--- config.mk ---
export PLATFORM = ihp-sg13g2
export DESIGN_NAME = disparity_stream_postproc
export DESIGN_NICKNAME = d
export VERILOG_FILES = /design/src/rtl/disparity_stream_postproc.sv
export SDC_FILE = /design/constraint.sdc
export NUM_CORES = 1
export LEC_CHECK = 0
export BUFFER_PORTS_ARGS = -buffer_cell sg13g2_buf_2
export CORE_ASPECT_RATIO = 2
export CORE_MARGIN = 22
export CORE_UTILIZATION = 55
export DETAILED_ROUTE_END_ITERATION = 16
export GPL_TIMING_DRIVEN = 1
export PLACE_DENSITY = 0.83
export RECOVER_POWER = 25
export REMOVE_ABC_BUFFERS = 1
export SYNTH_ARGS = -nofsm -noshare
export SYNTH_HDL_FRONTEND = slang
export SYNTH_SLANG_ARGS = --single-unit
--- constraint.sdc ---
create_clock -name clk -period 2.05 [get_ports clk]
set_input_delay 0.205 -clock clk [delete_from_list [all_inputs] [get_ports clk]]
set_output_delay 0.205 -clock clk [all_outputs]
set_load 0.02 [all_outputs]
--- src/rtl/disparity_stream_postproc.sv ---
// disparity_stream_postproc: post-processes the stereo matcher's disparity stream.
// It fills holes from the last good value in the row and tags each pixel with
// start-of-frame and end-of-line. A FIFO then presents the results on a
// valid/ready port with first-word fall-through.
// Optional feature: define MEDIAN3_EN to insert a causal 3-tap horizontal median
// between the fill stage and the FIFO. This adds one cycle of latency.
module disparity_stream_postproc #(
    parameter int          ROW_LEN    = 310,
    parameter int          NUM_ROWS   = 238,
    parameter int          FIFO_DEPTH = 16,
    parameter logic [7:0]  HOLE_VAL   = 8'd0
) (
    input  logic                          clk,
    input  logic                          rst_n,
    input  logic [7:0]                    disp_in,
    input  logic                          disp_valid,
    output logic [7:0]                    m_data,
    output logic                          m_sof,
    output logic                          m_eol,
    output logic                          m_valid,
    input  logic                          m_ready,
    input  logic                          clr_ovf,
    output logic                          ovf_sticky,
    output logic                          frame_done,
    output logic [$clog2(FIFO_DEPTH):0]   fifo_level
);
    localparam int AW = $clog2(FIFO_DEPTH);
    localparam int LW = AW + 1;
    localparam int CW = (ROW_LEN  > 1) ? $clog2(ROW_LEN)  : 1;
    localparam int RW = (NUM_ROWS > 1) ? $clog2(NUM_ROWS) : 1;

    // Position counters and the last-good register.
    logic [CW-1:0] col_q, col_d;
    logic [RW-1:0] row_q, row_d;
    logic [7:0]    lg_q, lg_d;
    logic          lg_vld_q, lg_vld_d;
    logic [7:0]    fill_d;
    logic          col_last, row_last;

    // Stage A output register.
    logic          a_vld_q;
    logic [7:0]    a_data_q;
    logic          a_sof_q, a_eol_q, a_last_q;

    // Word that is pushed into the FIFO, taken from stage A or from the median stage.
    logic          p_vld, p_sof, p_eol, p_last;
    logic [7:0]    p_data;

    assign col_last = (col_q == CW'(ROW_LEN - 1));
    assign row_last = (row_q == RW'(NUM_ROWS - 1));

    // Fill decision and next position. Clearing lg_vld at row end keeps fills inside one row.
    always_comb begin
        // NOTE: every always_comb output gets a default first, so no path can infer a latch.
        fill_d   = HOLE_VAL;
        col_d    = col_q;
        row_d    = row_q;
        lg_d     = lg_q;
        lg_vld_d = lg_vld_q;
        if (disp_in != HOLE_VAL) begin
            fill_d   = disp_in;
            lg_d     = disp_in;
            lg_vld_d = 1'b1;
        end else if (lg_vld_q) begin
            fill_d = lg_q;
        end
        if (col_last) begin
            col_d    = '0;
            lg_vld_d = 1'b0;
            row_d    = row_last ? '0 : row_q + RW'(1);
        end else begin
            col_d = col_q + CW'(1);
        end
    end

    // Stage A registers: the counters update and the filled pixel is captured on each accepted sample.
    always_ff @(posedge clk or negedge rst_n) begin
        if (!rst_n) begin
            col_q    <= '0;
            row_q    <= '0;
            lg_q     <= '0;
            lg_vld_q <= 1'b0;
            a_vld_q  <= 1'b0;
            a_data_q <= '0;
            a_sof_q  <= 1'b0;
            a_eol_q  <= 1'b0;
            a_last_q <= 1'b0;
        end else begin
            // NOTE: sequential state uses non-blocking assignments, so every register samples pre-edge values.
            a_vld_q <= disp_valid;
            if (disp_valid) begin
                col_q    <= col_d;
                row_q    <= row_d;
                lg_q     <= lg_d;
                lg_vld_q <= lg_vld_d;
                a_data_q <= fill_d;
                a_sof_q  <= (row_q == '0) && (col_q == '0);
                a_eol_q  <= col_last;
                a_last_q <= col_last && row_last;
            end
        end
    end

`ifdef MEDIAN3_EN
    logic          a_bol_q;
    logic [7:0]    h1_q, h2_q;
    logic [1:0]    hcnt_q;
    logic          md_vld_q, md_sof_q, md_eol_q, md_last_q;
    logic [7:0]    md_data_q;

    function automatic logic [7:0] med3(input logic [7:0] a, input logic [7:0] b,
                                        input logic [7:0] c);
        logic [7:0] lo, hi, m;
        lo = (a < b) ? a : b;
        hi = (a < b) ? b : a;
        m  = (hi < c) ? hi : c;
        return (lo > m) ? lo : m;
    endfunction

    // Begin-of-line flag that travels alongside the stage A output.
    always_ff @(posedge clk or negedge rst_n) begin
        if (!rst_n)          a_bol_q <= 1'b0;
        else if (disp_valid) a_bol_q <= (col_q == '0);
    end

    // Median stage: cols 0 and 1 pass through; from col 2 on, the output is median(f[c-2], f[c-1], f[c]).
    always_ff @(posedge clk or negedge rst_n) begin
        if (!rst_n) begin
            h1_q      <= '0;
            h2_q      <= '0;
            hcnt_q    <= '0;
            md_vld_q  <= 1'b0;
            md_data_q <= '0;
            md_sof_q  <= 1'b0;
            md_eol_q  <= 1'b0;
            md_last_q <= 1'b0;
        end else begin
            md_vld_q <= a_vld_q;
            if (a_vld_q) begin
                md_sof_q  <= a_sof_q;
                md_eol_q  <= a_eol_q;
                md_last_q <= a_last_q;
                h1_q      <= a_data_q;
                h2_q      <= h1_q;
                if (a_bol_q) begin
                    hcnt_q    <= 2'd1;
                    md_data_q <= a_data_q;
                end else if (hcnt_q != 2'd2) begin
                    hcnt_q    <= 2'd2;
                    md_data_q <= a_data_q;
                end else begin
                    md_data_q <= med3(h2_q, h1_q, a_data_q);
                end
            end
        end
    end

    assign p_vld  = md_vld_q;
    assign p_data = md_data_q;
    assign p_sof  = md_sof_q;
    assign p_eol  = md_eol_q;
    assign p_last = md_last_q;
`else
    assign p_vld  = a_vld_q;
    assign p_data = a_data_q;
    assign p_sof  = a_sof_q;
    assign p_eol  = a_eol_q;
    assign p_last = a_last_q;
`endif

    // Output FIFO holding {sof, eol, data} entries.
    logic [9:0]    mem_q [FIFO_DEPTH];
    logic [AW-1:0] wr_ptr_q, rd_ptr_q;
    logic [LW-1:0] level_q;
    logic          full, empty, pop, push_ok;
    logic [9:0]    head;

    assign full    = (level_q == LW'(FIFO_DEPTH));
    assign empty   = (level_q == '0);
    assign pop     = !empty && m_ready;
    assign push_ok = p_vld && (!full || pop);
    assign head    = mem_q[rd_ptr_q];

    // Storage writes. The contents are qualified by level, so the array needs no reset.
    always_ff @(posedge clk) begin
        // NOTE: the memory array is not reset; stale entries are never visible while the FIFO is empty.
        if (push_ok) mem_q[wr_ptr_q] <= {p_sof, p_eol, p_data};
    end

    // Pointer, level and overflow tracking. When overflow and clear happen in the same cycle, overflow wins.
    always_ff @(posedge clk or negedge rst_n) begin
        if (!rst_n) begin
            wr_ptr_q   <= '0;
            rd_ptr_q   <= '0;
            level_q    <= '0;
            ovf_sticky <= 1'b0;
        end else begin
            if (push_ok) wr_ptr_q <= wr_ptr_q + AW'(1);
            if (pop)     rd_ptr_q <= rd_ptr_q + AW'(1);
            case ({push_ok, pop})
                2'b10:   level_q <= level_q + LW'(1);
                2'b01:   level_q <= level_q - LW'(1);
                default: level_q <= level_q;
            endcase
            if (p_vld && !push_ok) ovf_sticky <= 1'b1;
            else if (clr_ovf)      ovf_sticky <= 1'b0;
        end
    end

    assign m_valid    = !empty;
    assign m_data     = m_valid ? head[7:0] : 8'd0;
    assign m_eol      = m_valid & head[8];
    assign m_sof      = m_valid & head[9];
    assign fifo_level = level_q;
    assign frame_done = push_ok && p_last;

endmodule

==> results.py, run 1 <==
metrics = {
    "synthesis": {
        "syn_area_per_cell_sq_um": 24.2,
        "synth_area_sq_mm": 0.0184,
        "ys_types": 35,
        "ys_seq_elements": 212,
        "ys_seq_area_share_pct": 56.6,
        "synth_warnings": 1,
        "synth_cells": 758,
        "synth-main-ff-cell": "dfrbpq_1",
    },
    "detailed_routing": {
        "dr.max_layer_used": "Metal4",
        "first_pass_iters": 4,
        "metal2_length_mm": 19.2,
        "wl_metal4_um": 829,
        "wl_metal3_mm": 10.1,
        "drt_iter0_drc": 385,
        "drc": 0,
        "via_count": 6203,
        "finalWirelength_mm": 30.1,
        "viasPerCell": 6.28,
        "antenna_left": 0,
        "wl_per_cell_um": 30.5,
    },
    "power": {
        "ir_worst_vdd_mv": 8.64,
        "power_mw": 15.7,
        "p_per_area_mw_per_mm2": 749,
        "leakage_nw": 905,
    },
    "hold_path": {
        "hold_path_depth": 3,
        "min_path_type": "in -> reg",
    },
    "setup_path": {
        "critPathKind": "reg -> out",
        "r2r_cells": 7,
        "startpoint_type": "flop",
        "cp_data_arrival_time_ns": 1.64,
        "crit_required_ns": 1.85,
        "end_kind": "output port",
        "path_max_fanout": 8,
    },
    "clocking": {
        "post-cts-setup-buffer-count": 0,
        "htreeDepth": 2,
        "path_clk_slew_ns": 0.03,
        "post_cts_resized": 0,
        "cts_sinks": 212,
        "cts_buffer_depth": 3,
        "cts_tree": "done",
        "cts_buffers": 32,
        "clk_latency_ns": 0.30,
        "clock-root-buffer": "buf_8",
        "cts_hold_buf": 0,
    },
    "final_layout": {
        "final_cell_mix": "212 x dfrbpq_1, 175 x mux2_1, 160 x tiehi",
        "syn2layout_area_growth_pct": 14.2,
        "final_nets": 1000,
        "fin_area_sq_mm": 0.0210,
        "multi_input_area_sq_mm": 0.00697,
        "diodes": 0,
        "final_common_cell": "dfrbpq_1",
        "nFillCells": 1525,
        "seq_area_sq_mm": 0.0104,
        "drive_gt1_share_pct": 8.61,
    },
    "floorplanning": {
        "fp.dieArea_sq_mm": 0.0524,
        "tapCellCount": 0,
        "ios": 31,
        "core_sq_mm": 0.0331,
        "die_h_um": 302,
        "initial_core_util_pct": 55.5,
        "chipWidth_um": 173,
        "num_rows": 68,
    },
    "timing": {
        "drv_fanout": 0,
        "drv_slew": 0,
        "hold_violations": 0,
        "fin_worst_skew_ns": 0.00658,
        "clock.fmax_mhz": 543,
        "finalCritPeriodShare_pct": 89.8,
        "setup_viol": 0,
        "fin_setup_tns_ns": 0,
        "slew_headroom_pct": 83.8,
        "grt_setup_unrepaired": "no",
        "worst_pin_slew_ns": 0.405,
        "period_minus_slack_ns": 1.84,
    },
    "placement": {
        "port_buffers": 30,
        "dpl_cell_area_sq_mm": 0.0196,
        "routabilityCongestion": 0.480,
        "place_hpwl_mm": 22.9,
    },
    "global_route": {
        "grt_pass1_wl_mm": 46.4,
        "grt_pass1_vias": 6472,
        "antenna_found_initial": 0,
        "overflow": 0,
        "grt_start_max_net_pins": 9,
        "grt_use_total_pct": 7.77,
    },
    "flow_run": {
        "cap_violations": 0,
    },
    "status": {
        "run_status": "completed",
    },
}
[flip-flops by register name, indices dropped and copies added (netlist names)]
| signal | flops |
|---|---|
| wr_ptr_q | 4 |
| col_q | 9 |
| a_sof_q | 1 |
| a_last_q | 1 |
| ovf_sticky | 1 |
| lg_q | 8 |
| fifo_level | 5 |
| a_eol_q | 1 |
| row_q | 8 |
| a_vld_q | 1 |
| lg_vld_q | 1 |
| mem_q | 160 |
| a_data_q | 8 |
| rd_ptr_q | 4 |
[kinds of logic (layout without fill, tap and decap cells)]
kind of cell           after synthesis  after routing  synth area share [%]
AO/OA/AOI/OAI                       76             76                  3.79
XOR/XNOR                            22             22                  1.74
buffers and inverters               93            163                  5.32
flip-flops                         212            212                  56.6
multiplexers                       216            216                  25.7
other                                1            160                0.0395
AND/OR/NAND/NOR                    138            138                  6.82
[worst paths after layout]
path                                end     startpoint  slack, ns
max                           m_data[1]    rd_ptr_q[2]       0.21
min                             lg_q[1]     disp_in[1]       0.09
max reg2reg                mem_q[10][6]  fifo_level[3]       0.38
min reg2reg                 mem_q[6][9]    mem_q[6][9]       0.28
max in group asynchronous      col_q[3]          rst_n       1.26
min in group asynchronous   rd_ptr_q[1]          rst_n       0.24
[Yosys cell counts, types with 2 or more instances]
| master | instances | area, sq um |
|---|---|---|
| nor2_1 | 35 | 254 |
| xnor2_1 | 14 | 203 |
| nor3_2 | 2 | 32.7 |
| nor3_1 | 6 | 54.4 |
| nor2_2 | 3 | 32.7 |
| inv_1 | 15 | 81.6 |
| buf_8 | 6 | 142 |
| dfrbpq_1 | 212 | 10400 |
| nor2b_1 | 4 | 36.3 |
| and3_1 | 3 | 38.1 |
| xor2_1 | 8 | 116 |
| o21ai_1 | 45 | 408 |
| nand4_1 | 9 | 98.0 |
| and2_1 | 5 | 45.4 |
| nor4_1 | 6 | 65.3 |
| a21oi_1 | 30 | 272 |
| nand2b_1 | 18 | 163 |
| mux4_1 | 40 | 1520 |
| mux2_1 | 175 | 3180 |
| buf_2 | 17 | 154 |
| buf_4 | 17 | 247 |
| nand3_1 | 13 | 118 |
| nand2_1 | 25 | 181 |
| buf_1 | 35 | 254 |
| nand3b_1 | 4 | 50.8 |
| buf_16 | 2 | 90.7 |
[routing by layer]
layer	up-vias	track usage, %
Metal1	3217	-
Metal2	2882	23.9
Metal3	104	9.01
Metal4	0	0.212
Metal5	-	0
[layout make-up]
class | count | share of cell area [%]
tie | 160 | 5.54
clock buffer | 33 | 6.62
sequential | 212 | 49.6
multi-input combinational | 452 | 33.3
timing repair buffer | 113 | 4.52
inverter | 16 | 0.424
clock inverter | 1 | 0.0519
[stage by stage]
stage	setup slack [ns]	util [%]	instances	hold WS (ns)
3_5_place_dp	0.453	59.2	953	0.281
2_1_floorplan	0.132	-	840	0.237
4_1_cts	0.187	63.4	987	0.0743
5_1_grt	0.0898	63.4	987	0.0712
6_report	0.209	63.4	987	0.0935
3_3_place_gp	0.498	59.2	953	0.281
[power breakdown]
group / internal, mW / total, mW / switching (mW)
Combinational: 2.37 / 4.00 / 1.62
Clock: 2.16 / 3.32 / 1.16
Sequential: 7.64 / 8.37 / 0.735
Total: 12.2 / 15.7 / 3.52
[critical path, stage by stage, from the launching register on]
cell and delay, ns:
dfrbpq_1 0.36, buf_2 0.26, mux4_1 0.28, mux2_1 0.13
o21ai_1 0.11, a21oi_1 0.08, buf_2 0.13
Note: power is estimated with default switching activity, not from simulation.
==> run 2: changes to the inputs <==
Settings changed: ABC_AREA set to 1.
==> run 2 against run 1 <==
Against the previous run:
- critical path depth up 3
- sequential share of layout area shrank 0.25 points
- worst setup slack got worse by 0.076 ns
- sequential power is 3.3% lower
- synthesized cell count up 45%
- die area down 0.49%
- cell count increased by 37%
- critical endpoint is now m_data[7]
==> results.py, run 2 <==
metrics = {
    "status": {
        "run_status": "completed",
    },
    "detailed_routing": {
        "antenna_left": 0,
        "drc": 0,
        "finalWirelength_mm": 35.5,
        "wl_per_cell_um": 26.2,
        "viasPerCell": 6.26,
        "first_pass_iters": 5,
        "drt_iter0_drc": 564,
        "via_count": 8488,
    },
    "floorplanning": {
        "tapCellCount": 0,
        "die_h_um": 302,
        "fp.dieArea_sq_mm": 0.0521,
        "core_sq_mm": 0.0326,
        "chipWidth_um": 173,
        "ios": 31,
        "initial_core_util_pct": 56.0,
        "num_rows": 67,
    },
    "final_layout": {
        "final_common_cell": "nand2_1",
        "largest_register": "mem_q",
        "fin_area_sq_mm": 0.0211,
        "syn2layout_area_growth_pct": 15.5,
        "final_cells": 1355,
        "nFillCells": 1609,
        "final_cell_mix": "215 x nand2_1, 212 x dfrbpq_1, 178 x o21ai_1",
        "largest_reg_flops": 160,
        "drive_gt1_share_pct": 6.64,
        "diodes": 0,
        "largestRegisters": "mem_q (160), col_q (9)",
        "final_nets": 1368,
    },
    "hold_path": {
        "hp-start": "disp_in[0]",
        "min_path_type": "in -> reg",
        "min_to": "lg_q[0]",
        "hold_path_depth": 3,
    },
    "clocking": {
        "post-cts-setup-buffer-count": 0,
        "cts_buffers": 32,
        "cts_sinks": 212,
        "path_clk_slew_ns": 0.03,
        "cts_hold_buf": 0,
        "cts_tree": "done",
        "clock-root-buffer": "buf_8",
        "htreeDepth": 2,
        "cts_buffer_depth": 3,
        "clk_latency_ns": 0.30,
    },
    "global_route": {
        "grt_use_total_pct": 9.21,
        "grt_start_max_net_pins": 9,
        "overflow": 0,
        "antenna_found_initial": 0,
        "grt_pass1_wl_mm": 54.7,
        "grt_pass1_vias": 8081,
    },
    "synthesis": {
        "synth_warnings": 1,
        "synthTopCellsByCount": "215 x nand2_1, 212 x dfrbpq_1, 178 x o21ai_1",
        "synth_top_area_share_pct": 56.9,
        "ys_types": 32,
        "synth_area_sq_mm": 0.0182,
        "yosysTopAreaCell": "dfrbpq_1",
        "ys_seq_elements": 212,
        "synth_cells": 1100,
        "synth-main-ff-cell": "dfrbpq_1",
        "ys_seq_area_share_pct": 56.9,
        "syn_area_per_cell_sq_um": 16.6,
        "synth_most_common_cell": "nand2_1",
        "synthTopCellsByArea": "dfrbpq_1 57%, o21ai_1 8.9%, nand2_1 8.6%",
    },
    "setup_path": {
        "end_kind": "output port",
        "r2r-end": "mem_q[7][4]",
        "critical_path_buf_inv_count": 5,
        "crit_path_top_delay_cell": "buf_1",
        "r2r_cells": 10,
        "path_cells": "inv_1 -> buf_1 -> buf_2 -> buf_2 -> nand3_1 -> nand3_1 -> nand3_1 -> a21oi_1 -> buf_2",
        "slowest_delay_ns": 0.20,
        "worst-r2r-setup-slack_ns": 0.46,
        "cpLargestDelayFamily": "buffers and inverters",
        "crit_start": "rd_ptr_q[1]",
        "cp_data_arrival_time_ns": 1.71,
        "critPathKind": "reg -> out",
        "path_max_fanout": 8,
        "startpoint_type": "flop",
        "crit_required_ns": 1.85,
        "r2r-start": "fifo_level[0]",
    },
    "placement": {
        "placed_cells": 1321,
        "dpl_cell_area_sq_mm": 0.0197,
        "place_hpwl_mm": 27.3,
        "port_buffers": 30,
        "routabilityCongestion": 0.507,
    },
    "power": {
        "combinationalPowerShare_pct": 24.8,
        "ir_worst_vdd_mv": 12.9,
        "clock_power_share_pct": 21.9,
        "p_per_area_mw_per_mm2": 720,
        "p_int_mw": 11.1,
        "power_mw": 15.2,
        "seq_power_share_pct": 53.3,
        "switchingPower_mw": 4.10,
        "leakage_nw": 843,
        "swShare_pct": 27.1,
    },
    "timing": {
        "holdWs_ns": 0.0966,
        "fin_setup_tns_ns": 0,
        "grt_setup_unrepaired": "no",
        "drv_fanout": 0,
        "worst_pin_slew_ns": 0.313,
        "clock.fmax_mhz": 522,
        "setup_viol": 0,
        "period_minus_slack_ns": 1.92,
        "hold_violations": 0,
        "drv_slew": 0,
        "slew_headroom_pct": 87.5,
        "finalCritPeriodShare_pct": 93.5,
        "fin_worst_skew_ns": 0.00768,
    },
    "flow_run": {
        "cap_violations": 0,
    },
}
## run 2: cell types whose count changed in the layout (fill, tap and decap cells not counted), sizes merged, moves of 5 or more
cell and change:
nand2 +204, mux2 -170, o21ai +133, nand3 +101, nand2b +62, mux4 -40
inv +32, buf +26, a22oi +20, a21oi +16, nor2 -8, nor3 +7
and2 -5
## run 2: worst register-to-register path: stages, from the launching register on
cell	delay, ns
dfrbpq_1	0.24
nor2_1	0.14
nand4_1	0.18
inv_2	0.05
nor2_2	0.06
buf_1	0.16
nand3_1	0.09
buf_1	0.20
buf_1	0.22
nand2_1	0.09
o21ai_1	0.05
## run 2: per-stage QoR
step | worst slack, ns | util (%)
3_5_place_dp | 0.365 | 60.4
5_1_grt | 0.00904 | 64.7
2_1_floorplan | -0.0936 | -
6_report | 0.133 | 64.7
3_3_place_gp | 0.388 | 60.4
4_1_cts | 0.0329 | 64.7
## run 2: cell families after synthesis
group                  count (synthesis)  synth area share (%)
multiplexers                           6                 0.597
other                                  1                0.0398
XOR/XNOR                              16                  1.27
AO/OA/AOI/OAI                        247                  12.6
flip-flops                           212                  56.9
buffers and inverters                125                  5.82
AND/OR/NAND/NOR                      493                  22.7
## run 2: how the worst max path moves through the flow
| stage | endpoint | slack [ns] | cells past startpoint |
|---|---|---|---|
| finish | m_data[7] | 0.13 | 9 |
| global route | m_eol | 0.009 | 9 |
| CTS | m_data[5] | 0.03 | 9 |
| detailed placement | m_data[5] | 0.36 | 9 |
| global placement | m_data[7] | 0.39 | 9 |
| floorplan | m_data[2] | -0.09 | 6 |
## run 2: cell type report
type	instances	area (sq um)	share of cell area, %
Timing Repair Buffer	139	1060	5.05
Inverter	48	274	1.30
Tie cell	160	1160	5.51
Sequential cell	212	10400	49.3
Multi-Input combinational cell	762	6780	32.2
Clock inverter	1	10.9	0.0517
Clock buffer	33	1390	6.59
## run 2: per-layer routing
| layer | routed length [um] | part of all wire, % | GRT usage (%) | up-vias |
|---|---|---|---|---|
| Metal3 | 12400 | 35 | 11.1 | 437 |
| Metal4 | 4070 | 11 | 1.86 | 7 |
| Metal2 | 19000 | 53 | 25.7 | 3833 |
| Metal5 | 60 | 0.17 | 0 | - |
| Metal1 | - | - | - | 4211 |
## run 2: repair_timing
item / CTS / global route
endpoints found under the hold margin: 0 / 0
endpoints found under the setup margin: 0 / 5
gates resized for setup: 0 / 6
## run 2: power groups by stage
stage          registers, mW  logic, mW  clock network [mW]
2_1_floorplan           8.01       2.34                   0
4_1_cts                 8.09       3.73                3.34
3_5_place_dp            8.13       3.70                   0
6_report                8.09       3.76                3.32
3_3_place_gp            8.09       3.60                   0
5_1_grt                 8.19       4.16                3.49
==> run 3: changes to the inputs <==
Settings changed: CORE_ASPECT_RATIO 2 to unset.
Clock period 2.05 ns to 2.24 ns, I/O delays scaled along.
==> run 3 against run 2 <==
Against the previous run:
- via count decreased by 2.1%
- first-iteration DRC count decreased by 17%
- die area decreased by 1.9%
==> results.py, run 3 (synthesis gave the netlist of run 2 again) <==
metrics = {
    "timing": {
        "grt_setup_unrepaired": "no",
        "period_minus_slack_ns": 2.11,
        "drv_fanout": 0,
        "fin_setup_tns_ns": 0,
        "fin_worst_skew_ns": 0.00603,
        "finalCritPeriodShare_pct": 94.4,
        "setup_viol": 0,
        "hold_violations": 0,
        "worst_pin_slew_ns": 0.436,
        "drv_slew": 0,
        "slew_headroom_pct": 82.6,
        "clock.fmax_mhz": 473,
    },
    "final_layout": {
        "diodes": 0,
        "largestRegisters": "mem_q (160), col_q (9)",
        "syn2layout_area_growth_pct": 15.4,
        "final_cell_mix": "216 x nand2_1, 212 x dfrbpq_1, 178 x o21ai_1",
        "fin_area_sq_mm": 0.0211,
        "drive_gt1_share_pct": 6.35,
        "final_nets": 1367,
        "largest_register": "mem_q",
        "final_common_cell": "nand2_1",
        "largest_reg_flops": 160,
    },
    "clocking": {
        "cts_buffers": 32,
        "post-cts-setup-buffer-count": 0,
        "cts_sinks": 212,
        "cts_hold_buf": 0,
        "post_cts_resized": 0,
        "clock-root-buffer": "buf_8",
        "cts_buffer_depth": 3,
        "cts_tree": "done",
        "path_clk_slew_ns": 0.03,
        "htreeDepth": 2,
        "clk_latency_ns": 0.30,
    },
    "detailed_routing": {
        "drt_iter0_drc": 470,
        "via_count": 8313,
        "viasPerCell": 6.14,
        "wl_metal3_mm": 14.6,
        "finalWirelength_mm": 34.9,
        "wl_per_cell_um": 25.8,
        "first_pass_iters": 4,
        "metal2_length_mm": 18.4,
        "wl_metal4_mm": 1.99,
        "drc": 0,
        "antenna_left": 0,
    },
    "power": {
        "ir_worst_vdd_mv": 13.9,
        "p_per_area_mw_per_mm2": 658,
        "leakage_nw": 871,
    },
    "global_route": {
        "antenna_found_initial": 0,
        "grt_pass1_vias": 8245,
        "grt_use_total_pct": 9.08,
        "grt_pass1_wl_mm": 54.9,
        "grt_start_max_net_pins": 9,
        "overflow": 0,
    },
    "setup_path": {
        "startpoint_type": "flop",
        "crit_required_ns": 2.02,
        "cp_data_arrival_time_ns": 1.89,
        "worst-r2r-setup-slack_ns": 0.49,
        "end_kind": "output port",
        "path_max_fanout": 8,
        "critPathKind": "reg -> out",
    },
    "floorplanning": {
        "die_h_um": 226,
        "initial_core_util_pct": 55.3,
        "num_rows": 48,
        "ios": 31,
        "tapCellCount": 0,
        "fp.dieArea_sq_mm": 0.0511,
        "chipWidth_um": 226,
        "core_sq_mm": 0.0330,
    },
    "hold_path": {
        "min_path_type": "in -> reg",
    },
    "status": {
        "run_status": "completed",
    },
    "placement": {
        "port_buffers": 30,
        "place_hpwl_mm": 26.5,
        "routabilityCongestion": 0.518,
        "dpl_cell_area_sq_mm": 0.0197,
    },
    "flow_run": {
        "cap_violations": 0,
    },
}
==> run 3: final cells by class <==
class,instances,area (sq um)
Clock buffer,33,1390
Clock inverter,1,10.9
Fill cell,1629,12000
Inverter,48,276
Multi-Input combinational cell,762,6770
Sequential cell,212,10400
Tie cell,160,1160
Timing Repair Buffer,138,1060
==> run 3: stage by stage <==
stage	hold WS (ns)	setup WS (ns)	util (%)	total power, mW	cells
global placement	0.274	0.554	59.6	10.6	1320
detailed placement	0.281	0.475	59.6	10.8	1320
CTS	0.0533	0.149	63.9	13.8	1354
global route	0.106	0.000262	63.8	14.4	1354
floorplan	0.256	0.0774	-	9.48	1182
finish	0.116	0.126	63.8	13.8	1354
==> run 3: path summary, 6_finish.rpt <==
path,startpoint,depth (start not counted),endpoint
max in group asynchronous,rst_n,3,col_q[1]
min,clr_ovf,3,ovf_sticky
max,rd_ptr_q[0],10,m_data[5]
max reg2reg,fifo_level[0],10,mem_q[1][8]
min reg2reg,mem_q[12][4],2,mem_q[12][4]
min in group asynchronous,rst_n,1,rd_ptr_q[2]
==> run 3: worst max-delay path: stages (launching register included) <==
cell and delay [ns]:
dfrbpq_1 0.24, buf_1 0.18, buf_1 0.21, buf_1 0.20, buf_1 0.21, nand2b_1 0.09, nand3_1 0.05, nand3_1 0.11
nand3_1 0.08, a21oi_1 0.10, buf_2 0.12
==> run 3: power by group <==
group,internal (mW),switching (mW),total (mW)
sequential,6.88,0.554,7.43
combinational,1.26,2.12,3.38
clock,1.97,1.06,3.03
total,10.1,3.74,13.8
==> run 3: routing by layer <==
layer | GRT usage [%] | share of wire, % | up-vias
Metal5 | 0 | 0 | -
Metal2 | 23.8 | 53 | 3803
Metal4 | 0.416 | 5.7 | 0
Metal3 | 13.4 | 42 | 306
Metal1 | - | - | 4204
